[src/rtl/pulse_density_gen.sv]
// Pulse-density stream generator: emits exactly `density` ones per WINDOW cycles,
// spread evenly by a first-order accumulator, with lead-in wait, run length and abort.
module pulse_density_gen #(
    parameter int WINDOW      = 5000,
    parameter int CNT_W       = 15,
    parameter int WAIT_CYCLES = 0
) (
    input  logic             CLK,
    input  logic             RST_N,
    input  logic             start,
    input  logic             stop,
    input  logic [CNT_W-1:0] density,
    input  logic [15:0]      n_windows,
    output logic             out,
    output logic             busy,
    output logic             done,
    output logic [15:0]      win_cnt
);

    localparam int ACC_W  = CNT_W + 1;
    localparam int WAIT_W = (WAIT_CYCLES > 1) ? $clog2(WAIT_CYCLES) : 1;

    localparam logic [1:0] S_IDLE = 2'd0;
    localparam logic [1:0] S_WAIT = 2'd1;
    localparam logic [1:0] S_GEN  = 2'd2;

    localparam logic [CNT_W-1:0]  WIN_D     = CNT_W'(WINDOW);
    localparam logic [CNT_W-1:0]  WIN_LAST  = CNT_W'(WINDOW - 1);
    localparam logic [ACC_W-1:0]  WIN_A     = ACC_W'(WINDOW);
    localparam logic [WAIT_W-1:0] WAIT_LAST = WAIT_W'((WAIT_CYCLES > 0) ? WAIT_CYCLES - 1 : 0);

    logic [1:0]        r_state;
    logic [CNT_W-1:0]  r_dens;
    logic [15:0]       r_nwin;
    logic [ACC_W-1:0]  r_acc;
    logic [CNT_W-1:0]  r_phase;
    logic [WAIT_W-1:0] r_wait;

    logic [CNT_W-1:0] w_dclamp;
    logic [CNT_W-1:0] w_d_sel;
    logic [ACC_W-1:0] w_acc_sel;
    logic [ACC_W-1:0] w_sum;
    logic [ACC_W-1:0] w_acc_nx;
    logic             w_hit;
    logic             w_last_win;

    // The bit for the phase being entered is computed one edge early so that
    // the registered output lines up with the phase it belongs to. Entering
    // phase 0 (from IDLE, WAIT or a window wrap) always starts from acc=0.
    always_comb begin
        w_dclamp   = (density > WIN_D) ? WIN_D : density;
        w_d_sel    = (r_state == S_IDLE) ? w_dclamp : r_dens;
        w_acc_sel  = (r_state == S_GEN) ? r_acc : '0;
        w_sum      = w_acc_sel + {1'b0, w_d_sel};
        w_hit      = (w_sum >= WIN_A);
        w_acc_nx   = w_hit ? (w_sum - WIN_A) : w_sum;
        w_last_win = (r_nwin != '0) && ((win_cnt + 16'd1) == r_nwin);
    end

    always_ff @(posedge CLK or negedge RST_N) begin
        if (!RST_N) begin
            r_state <= S_IDLE;
            r_dens  <= '0;
            r_nwin  <= '0;
            r_acc   <= '0;
            r_phase <= '0;
            r_wait  <= '0;
            out     <= 1'b0;
            busy    <= 1'b0;
            done    <= 1'b0;
            win_cnt <= '0;
        end else begin
            done <= 1'b0;
            case (r_state)
                S_IDLE: begin
                    out <= 1'b0;
                    if (start && !stop) begin
                        r_dens  <= w_dclamp;
                        r_nwin  <= n_windows;
                        win_cnt <= '0;
                        r_phase <= '0;
                        r_wait  <= '0;
                        busy    <= 1'b1;
                        if (WAIT_CYCLES > 0) begin
                            r_state <= S_WAIT;
                            r_acc   <= '0;
                        end else begin
                            r_state <= S_GEN;
                            out     <= w_hit;
                            r_acc   <= w_acc_nx;
                        end
                    end
                end
                S_WAIT: begin
                    if (stop) begin
                        r_state <= S_IDLE;
                        busy    <= 1'b0;
                        out     <= 1'b0;
                    end else if (r_wait == WAIT_LAST) begin
                        r_state <= S_GEN;
                        r_phase <= '0;
                        out     <= w_hit;
                        r_acc   <= w_acc_nx;
                    end else begin
                        r_wait <= r_wait + 1'b1;
                    end
                end
                S_GEN: begin
                    if (stop) begin
                        r_state <= S_IDLE;
                        busy    <= 1'b0;
                        out     <= 1'b0;
                    end else if (r_phase == WIN_LAST) begin
                        r_phase <= '0;
                        win_cnt <= win_cnt + 16'd1;
                        if (w_last_win) begin
                            r_state <= S_IDLE;
                            busy    <= 1'b0;
                            done    <= 1'b1;
                            out     <= 1'b0;
                            r_acc   <= '0;
                        end else begin
                            out   <= w_hit;
                            r_acc <= w_acc_nx;
                        end
                    end else begin
                        r_phase <= r_phase + 1'b1;
                        out     <= w_hit;
                        r_acc   <= w_acc_nx;
                    end
                end
                default: begin
                    r_state <= S_IDLE;
                    busy    <= 1'b0;
                    out     <= 1'b0;
                end
            endcase
        end
    end

endmodule

[config.mk]
export PLATFORM = ihp-sg13g2
export DESIGN_NAME = pulse_density_gen
export DESIGN_NICKNAME = d
export VERILOG_FILES = /design/src/rtl/pulse_density_gen.sv
export SDC_FILE = /design/constraint.sdc
export NUM_CORES = 1
export LEC_CHECK = 0
export BUFFER_PORTS_ARGS = -buffer_cell sg13g2_buf_2
export CAP_MARGIN = 20
export CORE_UTILIZATION = 35
export CTS_CLUSTER_SIZE = 5
export DETAILED_ROUTE_END_ITERATION = 12
export GPL_ROUTABILITY_DRIVEN = 0
export PLACE_DENSITY = 0.49
export SYNTH_ARGS = -nofsm -noshare
export SYNTH_HDL_FRONTEND = slang
export SYNTH_SLANG_ARGS = --single-unit
export TNS_END_PERCENT = 5
[constraint.sdc]
create_clock -name CLK -period 2.6 [get_ports CLK]
set_clock_uncertainty 0.1 [all_clocks]
set_input_delay 0 -clock CLK [delete_from_list [all_inputs] [get_ports CLK]]
set_output_delay 0 -clock CLK [all_outputs]
set_load 0.01 [all_outputs]
After elaboration in Yosys (flattened, before gate mapping)
Cells that the tools add are included.
- add/subtract/negate cells: 5
- eq/ne operators: 13
- reductions and logical operators: 14
- mux-type cells: 49
- order comparisons: 2
- operator list (kind ; number):
    $mux W16 ; 11
    $mux W15 ; 7
    $pmux W16 S3 ; 1
    $pmux W15 S3 ; 1
    $pmux W16 S2 ; 1
    $mux W1 ; 18
    $add A16 B1 Y16 const B ; 1
    $add A16 B15 Y16 ; 1
    $eq A16 B16 Y1 ; 1
    $ge A16 B13 Y1 const B ; 1
    $reduce_bool A16 Y1 ; 1
    $sub A16 B13 Y16 const B ; 1
    $add A15 B1 Y15 const B ; 1
    $eq A15 B13 Y1 const B ; 1
    $gt A15 B13 Y1 const B ; 1
    $mux W2 ; 6
    $reduce_and A4 Y1 ; 3
    $ne A2 B2 Y1 const B ; 4
    $ne A3 B3 Y1 const B ; 2
    $pmux W1 S3 ; 2
    $pmux W2 S3 ; 1
    $reduce_and A5 Y1 ; 1
    $ne A2 B1 Y1 const B ; 2
    $reduce_bool A2 Y1 ; 2
    other kinds (11) ; 12
- output and inout bits: 19
- register bits: 84

Longest topological paths before layout
Gate-level depths: netlist (run 1).
- depth in word-level cells: 10
- gate-level depth with buffers: 16

Worst setup path before layout (run 1)
OpenSTA, ideal clock, no wires.
- path kind: register to register
- start: reg win_cnt[1]
- end: reg r_acc[12]
- path slack: 0.377 ns
- stages on the path, launching flop included: 17
- data arrival time: 2.001 ns
- setup time: 0.122 ns
- required time: 2.378 ns
- path through: dfrbpq_1 buf_2 nand3_1 buf_4 nor3_2 and4_1 buf_4 and3_1 buf_1 xnor2_1 nor4_1 nand2b_1 buf_2 nand2b_2 and2_1 buf_4 o21ai_1
- longest elaborated chain between the ends: 7
- RTL lines (what ; line ; text):
    start: declaration ; 17 ; output logic [15:0] win_cnt
    start signal: assignment ; 115 ; win_cnt <= win_cnt + 16'd1;
    $add A16 B1 Y16 ; 57 ; w_last_win = (r_nwin != '0) && ((win_cnt + 16'd1) == r_nwin);
    $eq A16 B16 Y1 ; 57 ;
    $logic_and A1 B1 Y1 ; 57 ;
    $mux W16 ; 116 ; if (w_last_win) begin
    $mux W16 ; 113 ; end else if (r_phase == WIN_LAST) begin
    $mux W16 ; 109 ; if (stop) begin
    $pmux W16 S3 ; 74 ; case (r_state)
    end signal: assignment ; 90 ; r_acc <= w_acc_nx;
    end signal: assignment ; 124 ; r_acc <= w_acc_nx;
    end signal: assignment ; 129 ; r_acc <= w_acc_nx;
    end: declaration ; 35 ; logic [ACC_W-1:0] r_acc;
No other way between the ends. The select of a mux whose other input is x is not followed.
A chain may end at the register's enable or synchronous reset.

Worst setup path after layout (run 1)
- start: in density[10]
- end: reg r_acc[4]
- longest elaborated chain between the ends: 10
- elaborated cells between the ends (all ways): 14
- RTL lines (what ; line ; text):
    start: declaration ; 12 ; input logic [CNT_W-1:0] density,
    $gt A15 B13 Y1 ; 51 ; w_dclamp = (density > WIN_D) ? WIN_D : density;
    $mux W15 (*) ; 51 ;
    $mux W15 (*) ; 52 ; w_d_sel = (r_state == S_IDLE) ? w_dclamp : r_dens;
    $add A16 B15 Y16 (*) ; 54 ; w_sum = w_acc_sel + {1'b0, w_d_sel};
    $sub A16 B13 Y16 / $ge A16 B13 Y1 (equally long branches) ; 56, 55 ;
    $mux W16 (*) ; 56 ; w_acc_nx = w_hit ? (w_sum - WIN_A) : w_sum;
    $mux W16 ; 116 ;
    $mux W16 ; 113 ;
    $mux W16 ; 109 ;
    $pmux W16 S3 (*) ; 74 ;
Mark *: on every way between the ends. The rest lies on a longest branch, timed or not. The select of a mux whose other input is x is not followed.

==> results of run 1 <==
-- where the power goes --
group          switching (W)  internal (W)
clock               0.000411      0.000922
combinational       0.000550      0.000465
sequential          0.000155       0.00190
-- metal layers --
layer	track usage (%)	vias to the layer above	part of all wire, %
Metal2	18.3	2466	52
Metal4	0.312	0	4.2
Metal3	11.3	164	44
Metal1	-	2677	-
Metal5	0	-	0
-- synthesized netlist by cell type, types with 15 or more instances --
cell type / count / share of area (%)
nor3_1: 27 / 2.5
nor2_1: 43 / 3.1
xnor2_1: 28 / 4.1
nand2_1: 73 / 5.3
dfrbpq_1: 79 / 39
xor2_1: 26 / 3.8
nand3_1: 23 / 2.1
o21ai_1: 84 / 7.7
mux2_1: 21 / 3.8
a21o_1: 20 / 2.6
and2_1: 19 / 1.7
a21oi_1: 26 / 2.4
buf_1: 41 / 3.0
nor4_1: 15 / 1.6
a22oi_1: 28 / 3.1
inv_1: 31 / 1.7
-- state kept, by name, summed over array words and instances, names as in the netlist --
name and cells:
out 1, r_dens 13, r_nwin 16, done 1, busy 1, r_acc 16, win_cnt 16, r_phase 15
-- placed cells by master (no fill, tap or decap), types with 15 or more instances in the layout --
cell type      instances
dfrbpq_1              79
o21ai_1               84
inv_1                 32
buf_1                 56
nand2_1               73
nor4_1                15
buf_2                 57
xor2_1                26
nand3_1               23
a21o_1                19
nor3_1                27
mux2_1                21
and2_1                19
nor2_1                43
xnor2_1               28
a22oi_1               28
a21oi_1               26
buf_16                16
dlygate4sd3_1         30
-- per-stage QoR --
step | power, W | std cells
after detailed placement | 0.00301 | 736
after CTS | 0.00438 | 784
after floorplan | 0.00278 | 683
after global placement | 0.00299 | 736
final | 0.00440 | 792
after global routing | 0.00459 | 792
-- kinds of logic after synthesis --
| family | after synthesis |
|---|---|
| AOI/OAI and AO/OA | 169 |
| xor gates and xnor gates | 54 |
| buffers and inverters | 85 |
| DFF | 79 |
| muxes | 22 |
| and+or+nand+nor | 274 |
-- final timing paths --
kind	end	from	slack, ns
setup / recovery	r_acc[4]	density[10]	0.20
hold reg to reg	win_cnt[15]	win_cnt[15]	0.23
hold / removal	r_dens[2]	start	-0.002
setup reg to reg	r_acc[4]	r_acc[3]	0.24
min in group asynchronous	r_dens[3]	RST_N	0.18
max in group asynchronous	r_acc[9]	RST_N	1.38
-- cell type report --
class	count	area share, %
sequential	79	33.2
multi-input combinational	519	46.5
clock buffer	17	6.43
clock inverter	1	0.0467
timing repair buffer	145	12.4
inverter	31	1.45
-- critical path: stages --
cell and delay (ns):
dlygate4sd3_1 0.36, buf_2 0.13, nor4_2 0.28, a221oi_1 0.20, nor3_2 0.19, xor2_1 0.14, nand2_1 0.09, a221oi_1 0.23
a21o_1 0.24, a21o_2 0.19, buf_1 0.12, a221oi_1 0.10, xnor2_1 0.12, o21ai_1 0.08
-- repair_timing --
item | in CTS | in global routing
resized for setup | 0 | 1
setup endpoints to repair | 0 | 4
hold buffers | 30 | 0
hold endpoints to repair | 46 | 0
setup buffers | 0 | 8
==> key figures, run 1 <==
Run status
  – Status: finished, violations left
  – Failing checks: hold timing, fanout limit

Timing
  – Period utilization: 92.2%
  – Fmax: 0.417 GHz
  – # setup viols final: 0
  – Worst setup margin: 0.202 ns
  – Slew headroom: 82.8%
  – Worst-margin pin slew: 0.430 ns
  – RSZ-0062 raised after global routing: no
  – Max-fanout violation count: 1
  – Pins over their slew limit: 0
  – Final hold slack: -0.00153 ns
  – Final Hold Viols: 1
  – TNS Setup: 0 ns
  – Fin crit period: 2.40 ns

Logic synthesis
  – Complex-gate fraction of the synthesized area: 17.3%
  – Synthesized Nets: 718
  – Largest family of logic cells by synthesized area: simple AND/OR/NAND/NOR gates
  – Syn Area/Cell: 14.5 µm²
  – Simple-gate share of the synthesized area: 25.3%
  – XOR/XNOR Fraction of Synth Area: 7.89%
  – Mux cell area share after synthesis: 4.04%
  – Ys Warns: 1
  – Post-synth cell types: 36
  – Mapped Cells: 683
  – Seq/Total Area, Yosys: 39.0%
  – Synth Flop Type: dfrbpq_1
  – Synthesized flop and latch total: 79
  – Synth Cell Area: 9930 µm²

Worst setup path
  – CP arrival: 2.46 ns
  – Worst reg2reg path depth: 12
  – Crit path kind: input pin to flip-flop
  – CP startpoint kind: input pin
  – CP max FO: 8
  – Worst Setup End Kind: flip-flop
  – Worst Path Required: 2.67 ns

Power and ir drop
  – Pwr dens: 377 nW/µm²
  – Peak VDD IR: 12500 µV
  – Leak Pwr: 1080 nW

Cells and area
  – # nets final: 828
  – Antenna diode count: 0
  – Share of layout cells above drive strength 1: 11.1%
  – Fillcell total: 1746
  – Layout area overhead: 17.3%
  – Area of the multi-input gates: 5420 µm²
  – FF/Latch Area: 3870 µm²
  – Final Util: 41.7%
  – Final Cell Area: 11700 µm²

Detailed routing
  – WL Metal3: 9.86 mm
  – Total Wirelength: 22.4 mm
  – Vias per cell: 6.70
  – Drt pass-1 iters: 4
  – Wire per inst: 28.3 µm
  – DRT iter0 DRCs: 382
  – Post-route DRC: 0
  – Post-route ant nets: 0
  – Metal4 wire len: 935 µm
  – Metal2 WL: 11.6 mm
  – Via count: 5307

Placed design
  – DPL Wire Length: 17.7 mm
  – Placement Setup Slack: 0.186 ns
  – I/O Buffers: 53
  – Placed Instance Area: 10300 µm²

Hold path
  – Worst Hold Class: input pin to flip-flop
  – Worst hold path cell count: 4

Floorplanning
  – FP Rows: 44
  – Core area: 27900 µm²
  – Initial Util: 35.6%
  – Die height: 203 µm
  – IO Pins: 54
  – Die W: 203 µm
  – Die ar.: 41400 µm²
  – Tap Cells: 0

Global routing
  – Tot GR Track Use: 7.27%
  – Vias in the first global route: 5221
  – Initial antenna violation count: 0
  – Total grt overflow: 0
  – Largest net degree at the start of global routing: 17
  – Wire length of the first global-routing pass: 34.7 mm

Clocking
  – Reg clk slew, reported paths: 0.03 ns
  – CTS sink count: 79
  – H-Tree Level Count: 4
  – Root buf cell: buf_8
  – Clock latency on the worst-skew pair: 0.31 ns
  – Maximum buffer depth of the clock tree: 2
  – CTS tree: built
  – TritonCTS Buffers: 17

Run
  – Maxcap violations: 0
Power figures use the tool's default switching activity.
==> run 2, diff against run 1 <==
- BUFFER_PORTS_ARGS: -buffer_cell sg13g2_buf_2 -> unset
- CORE_UTILIZATION: 35 -> 50
- DONT_BUFFER_PORTS: unset -> 1
- PLACE_DENSITY: 0.49 -> 0.64
==> run 2 against run 1 <==
Via count shrank 3.2%. Sequential power is essentially flat. Critical endpoint is now r_acc[14]. The run ends with fanout limit unresolved. Largest power group unchanged. Clock power is essentially flat. Hold slack gained 0.0099 ns.
==> key figures, run 2 (synthesis results as in run 1) <==
Worst setup path
  – Worst Setup End Kind: flip-flop
  – Reg2reg setup slack: 0.18 ns (-0.06 ns)
  – Buf/Inv on CP: 2 (-1)
  – Worst Path Required: 2.67 ns (about the same)
  – CP startpoint kind: flip-flop
  – Critical-path cell list: buf_1, a22oi_1, and3_1, and3_2, a22oi_1, and4_1, nor4_2, a21o_2, buf_1, nand2b_1, nor4_1, nand2b_1
  – Critical path's top delay family: simple AND/OR/NAND/NOR gates
  – CP max FO: 8 (unchanged)
  – Crit path kind: flip-flop to flip-flop
  – Worst path max stage delay: 0.27 ns (-0.09 ns)
  – CP max-delay cell: dfrbpq_1
  – CP arrival: 2.50 ns (+0.04 ns)

Timing
  – Period utilization: 93.2% (+1.0 points)
  – Final Hold Viols: 0 (-1)
  – RSZ-0062 raised after global routing: no
  – Max-fanout violation count: 1 (unchanged)
  – Worst setup margin: 0.176 ns (-0.0259 ns)
  – TNS Setup: 0 ns (unchanged)
  – Slew headroom: 79.5% (-3.4 points)
  – # setup viols final: 0 (unchanged)
  – Fmax: 0.413 GHz (-1.1%)
  – Worst-margin pin slew: 0.515 ns (+0.0845 ns)
  – Fin crit period: 2.42 ns (+0.0259 ns)
  – Pins over their slew limit: 0 (unchanged)

Detailed routing
  – Vias per cell: 6.86 (+2.4%)
  – DRT iter0 DRCs: 305 (-20%)
  – Metal2 WL: 11.0 mm (-5.1%)
  – Post-route DRC: 0 (unchanged)
  – Post-route ant nets: 0 (unchanged)
  – Via count: 5137 (-3.2%)
  – Metal4 wire len: 757 µm (-19%)
  – Drt pass-1 iters: 5 (+1)
  – Wire per inst: 28.4 µm (+0.52%)
  – Total Wirelength: 21.3 mm (-4.9%)
  – WL Metal3: 9.52 mm (-3.4%)

Run
  – Maxcap violations: 0 (unchanged)

Floorplanning
  – FP Rows: 36 (-18%)
  – Die height: 176 µm (-14%)
  – IO Pins: 54 (unchanged)
  – Initial Util: 51.9% (+16 points)
  – Die W: 176 µm (-14%)
  – Tap Cells: 0 (unchanged)
  – Core area: 19100 µm² (-32%)
  – Die ar.: 31000 µm² (-25%)

Clocking
  – H-Tree Level Count: 4 (unchanged)
  – TritonCTS Buffers: 17 (unchanged)
  – Maximum buffer depth of the clock tree: 2 (unchanged)
  – Clock latency on the worst-skew pair: 0.29 ns (-0.02 ns)
  – Root buf cell: buf_8
  – CTS tree: built
  – Reg clk slew, reported paths: 0.03 ns (about the same)
  – CTS sink count: 79 (unchanged)

Cells and area
  – Fillcell total: 994 (-43%)
  – Layout area overhead: 14.4%
  – Antenna diode count: 0 (unchanged)
  – Largest regs: r_acc x16, r_nwin x16, win_cnt x16
  – Most frequent cells in the layout: o21ai_1 (84), dfrbpq_1 (79), nand2_1 (73), buf_1 (60), nor2_1 (43)
  – Share of layout cells above drive strength 1: 4.67% (-6.4 points)
  – Leading cell type in the layout, fill and taps excluded: o21ai_1
  – # nets final: 785 (-5.2%)
  – Final Cell Area: 11400 µm² (-2.5%)

Power and ir drop
  – Peak VDD IR: 5630 µV (-55%)
  – Leak Pwr: 560 nW (-48%)
  – PnR Total Power: 0.00435 W (-1.1%)
  – Pwr dens: 383 nW/µm² (+1.4%)

Hold path
  – Worst Hold Class: input pin to flip-flop

Placed design
  – I/O Buffers: 0 (-100%)
  – DPL Wire Length: 15.0 mm (-15%)
  – Placed Instance Area: 9780 µm² (-5.4%)
  – Placement Setup Slack: 0.0953 ns (-0.0910 ns)

Global routing
  – Tot GR Track Use: 9.09% (+1.8 points)
  – Initial antenna violation count: 0 (unchanged)
  – Vias in the first global route: 4954 (-5.1%)
  – Total grt overflow: 0 (unchanged)
  – Wire length of the first global-routing pass: 32.8 mm (-5.5%)
  – Largest net degree at the start of global routing: 80 (+63)

Run status
  – Failing checks: fanout limit
  – Status: finished, violations left
[run 2: worst paths after layout]
path / from / to / cells past startpoint
max: busy / r_acc[14] / 12
min in group asynchronous: RST_N / r_phase[14] / 2
max in group asynchronous: RST_N / r_dens[11] / 5
min: density[12] / r_acc[11] / 5
max reg2reg: busy / r_acc[14] / 12
min reg2reg: r_acc[0] / r_acc[0] / 2
[run 2: area by class of cell]
type                       count  area (µm²)  area share, %
inverter                      31         171           1.50
sequential                    79        3870           34.1
multi-input combinational    519        5450           48.0
clock inverter                 1        5.44         0.0479
timing repair buffer         102        1110           9.80
clock buffer                  17         749           6.59
[run 2: worst reg2reg max path: cells and delay by family, from the launching register on]
kind | cells | stage delay, ns
and+or+nand+nor | 7 | 1.13
AOI/OAI and AO/OA | 3 | 0.50
buffers and inverters | 2 | 0.33
DFF | 1 | 0.27
[run 2: power by group]
part | internal [W] | switching, W
clock network | 0.000920 | 0.000404
registers | 0.00190 | 0.000157
logic | 0.000447 | 0.000526
[run 2: through the flow]
| stage | hold slack, ns | std cells | utilization (%) |
|---|---|---|---|
| finish | 0.00833 | 749 | 59.4 |
| global route | 0.0220 | 749 | 59.4 |
| CTS | 0.000456 | 733 | 58.5 |
| detailed placement | 0.00617 | 674 | 51.1 |
| global placement | 0.00475 | 674 | 51.1 |
| floorplan | -0.00443 | 683 | - |
[run 2: routing by layer]
metal	vias up	part of all wire (%)	GRT usage, %
Metal5	-	0	0
Metal4	0	3.6	0.291
Metal3	137	45	14.0
Metal2	2406	52	23.0
Metal1	2594	-	-
[run 2: repair_timing]
action	CTS	global route
resized for setup	0	7
setup buffers	0	3
endpoints found under the hold margin	132	0
hold buffers	41	0
endpoints found under the setup margin	0	12
==> run 3, diff against run 2 <==
- CORE_UTILIZATION: 50 -> 35
- PLACE_DENSITY: 0.64 -> 0.47
==> run 3 against run 2 <==
The run still ends with fanout limit unresolved. Cell area hardly changed. Power is 0.24% higher. Via count is 1.4% higher. Critical endpoint is now r_acc[4]. Largest cell class unchanged.
==> key figures, run 3 (synthesis results as in run 1) <==
Worst setup path
  – CP startpoint kind: flip-flop
  – Worst Setup End Kind: flip-flop
  – CP max FO: 8 (unchanged)
  – Buf/Inv on CP: 4 (+2)
  – Critical path's top delay family: compound AO/OA/AOI/OAI gates
  – Crit path kind: flip-flop to flip-flop
  – CP arrival: 2.46 ns (-0.04 ns)
  – Most numerous cell on the critical path: buf_1
  – Worst Path Required: 2.68 ns (about the same)
  – CP max-delay cell: dfrbpq_1
  – Worst path max stage delay: 0.26 ns (about the same)
  – Critical-path cell list: buf_2, buf_1, buf_1, o21ai_1, and3_1, and3_2, a221oi_1, xnor2_1, a21oi_2, a21o_2, buf_1, a221oi_1, xnor2_1, o21ai_1

Clocking
  – Reg clk slew, reported paths: 0.03 ns (about the same)
  – TritonCTS Buffers: 17 (unchanged)
  – Clock latency on the worst-skew pair: 0.30 ns (about the same)
  – CTS sink count: 79 (unchanged)
  – CTS tree: built
  – Post-CTS Setup Bufs: 0 (unchanged)
  – Maximum buffer depth of the clock tree: 2 (unchanged)
  – H-Tree Level Count: 4 (unchanged)
  – Root buf cell: buf_8

Floorplanning
  – Die height: 203 µm (+16%)
  – IO Pins: 54 (unchanged)
  – FP Rows: 44 (+22%)
  – Die W: 203 µm (+16%)
  – Tap Cells: 0 (unchanged)
  – Core area: 27900 µm² (+46%)
  – Initial Util: 35.6% (-16 points)
  – Die ar.: 41400 µm² (+34%)

Cells and area
  – Fillcell total: 1748 (+76%)
  – Largest regs: r_acc x16, r_nwin x16, win_cnt x16
  – Leading cell type in the layout, fill and taps excluded: o21ai_1
  – Layout area overhead: 14.3% (about the same)
  – Finished Layout Cells: 752 (+0.40%)
  – # nets final: 788 (+0.38%)
  – Antenna diode count: 0 (unchanged)
  – Most frequent cells in the layout: o21ai_1 (84), dfrbpq_1 (79), nand2_1 (73), buf_1 (63), nor2_1 (43)
  – Share of layout cells above drive strength 1: 4.52% (-0.15 points)
  – Final Cell Area: 11400 µm² (about the same)

Hold path
  – Worst Hold Class: input pin to flip-flop

Power and ir drop
  – Clk pwr share: 30.7% (+0.2 points)
  – Sw Share: 25.3% (+0.31 points)
  – Cell internal pwr: 0.00326 W (-0.19%)
  – Peak VDD IR: 21100 µV (+270%)
  – Leak Pwr: 1100 nW (+96%)
  – Reg power frac: 47.1% (about the same)
  – PnR Total Power: 0.00436 W (+0.24%)
  – Pwr dens: 384 nW/µm² (+0.34%)
  – Sw power: 0.00110 W (+1.5%)
  – Logic pwr share: 22.3% (about the same)

Timing
  – Worst-margin pin slew: 0.445 ns (-0.0694 ns)
  – Slew headroom: 82.2% (+2.8 points)
  – RSZ-0062 raised after global routing: no
  – TNS Setup: 0 ns (unchanged)
  – Final Hold Viols: 0 (unchanged)
  – Fin crit period: 2.38 ns (-0.0389 ns)
  – # setup viols final: 0 (unchanged)
  – Period utilization: 91.7% (-1.5 points)
  – Fmax: 0.419 GHz (+1.6%)
  – Max-fanout violation count: 1 (unchanged)
  – Pins over their slew limit: 0 (unchanged)

Detailed routing
  – Total Wirelength: 23.5 mm (+11%)
  – DRT iter0 DRCs: 405 (+33%)
  – Post-route ant nets: 0 (unchanged)
  – Wire per inst: 31.3 µm (+10%)
  – Post-route DRC: 0 (unchanged)
  – Drt pass-1 iters: 5 (unchanged)
  – Via count: 5211 (+1.4%)
  – Vias per cell: 6.93 (+1.0%)

Global routing
  – Initial antenna violation count: 0 (unchanged)
  – Largest net degree at the start of global routing: 80 (unchanged)
  – Vias in the first global route: 5204 (+5.0%)
  – Total grt overflow: 0 (unchanged)
  – Tot GR Track Use: 7.50% (-1.6 points)
  – Wire length of the first global-routing pass: 35.6 mm (+8.7%)

Run status
  – Status: finished, violations left
  – Failing checks: fanout limit

Placed design
  – DPL Wire Length: 16.8 mm (+12%)
  – I/O Buffers: 0 (unchanged)
  – Placed Instance Area: 9820 µm² (+0.46%)
  – Cells after DPL: 680 (+0.89%)

Run
  – Maxcap violations: 0 (unchanged)
-- run 3: path summary, 6_finish.rpt --
kind	start	end	slack, ns	cells past startpoint
min in group asynchronous	RST_N	win_cnt[10]	0.35	2
max	busy	r_acc[4]	0.22	14
max reg2reg	busy	r_acc[4]	0.22	14
max in group asynchronous	RST_N	r_nwin[7]	1.45	4
min	density[14]	r_acc[6]	0.01	5
min reg2reg	r_acc[2]	r_acc[2]	0.23	2
-- run 3: final cells by class --
class                           instances  area, µm²  share of cell area (%)
Timing Repair Buffer                  105       1130                    9.94
Inverter                               31        169                    1.49
Clock buffer                           17        749                    6.60
Clock inverter                          1       5.44                  0.0479
Sequential cell                        79       3870                    34.1
Multi-Input combinational cell        519       5430                    47.8
-- run 3: stage by stage --
step / setup WS (ns) / util, % / hold slack, ns
5_1_grt: 0.0197 / 40.6 / 0.0282
3_5_place_dp: 0.146 / 35.2 / 0.00814
3_3_place_gp: 0.153 / 35.2 / 0.00638
4_1_cts: 0.120 / 40.1 / 0.000521
6_report: 0.215 / 40.6 / 0.0126
2_1_floorplan: 0.377 / - / -0.00443
-- run 3: timing repair --
| action | 4_1_cts | 5_1_grt |
|---|---|---|
| hold buffers | 39 | 1 |
| hold endpoints to repair | 130 | 1 |
| gates resized for setup | 0 | 5 |
| setup endpoints to repair | 0 | 9 |
-- run 3: power groups by stage --
stage	registers, W	clock network (W)	logic [W]
after floorplan	0.00200	0	0.000787
after global placement	0.00206	0	0.000876
after detailed placement	0.00207	0	0.000884
after CTS	0.00206	0.00136	0.000952
after global routing	0.00208	0.00141	0.00108
final	0.00205	0.00134	0.000971
-- run 3: worst register-to-register path: stages, from the launching register on --
cell and delay [ns]:
dfrbpq_1 0.26, buf_2 0.18, buf_1 0.12, buf_1 0.16
o21ai_1 0.07, and3_1 0.09, and3_2 0.10, a221oi_1 0.21
xnor2_1 0.16, a21oi_2 0.13, a21o_2 0.20, buf_1 0.13
a221oi_1 0.16, xnor2_1 0.13, o21ai_1 0.07
-- run 3: routing by layer --
| layer | track usage (%) | wire (µm) | up-vias |
|---|---|---|---|
| Metal1 | - | - | 2589 |
| Metal2 | 18.6 | 12200 | 2502 |
| Metal3 | 11.9 | 10600 | 120 |
| Metal4 | 0.269 | 794 | 0 |
| Metal5 | 0 | 0 | - |
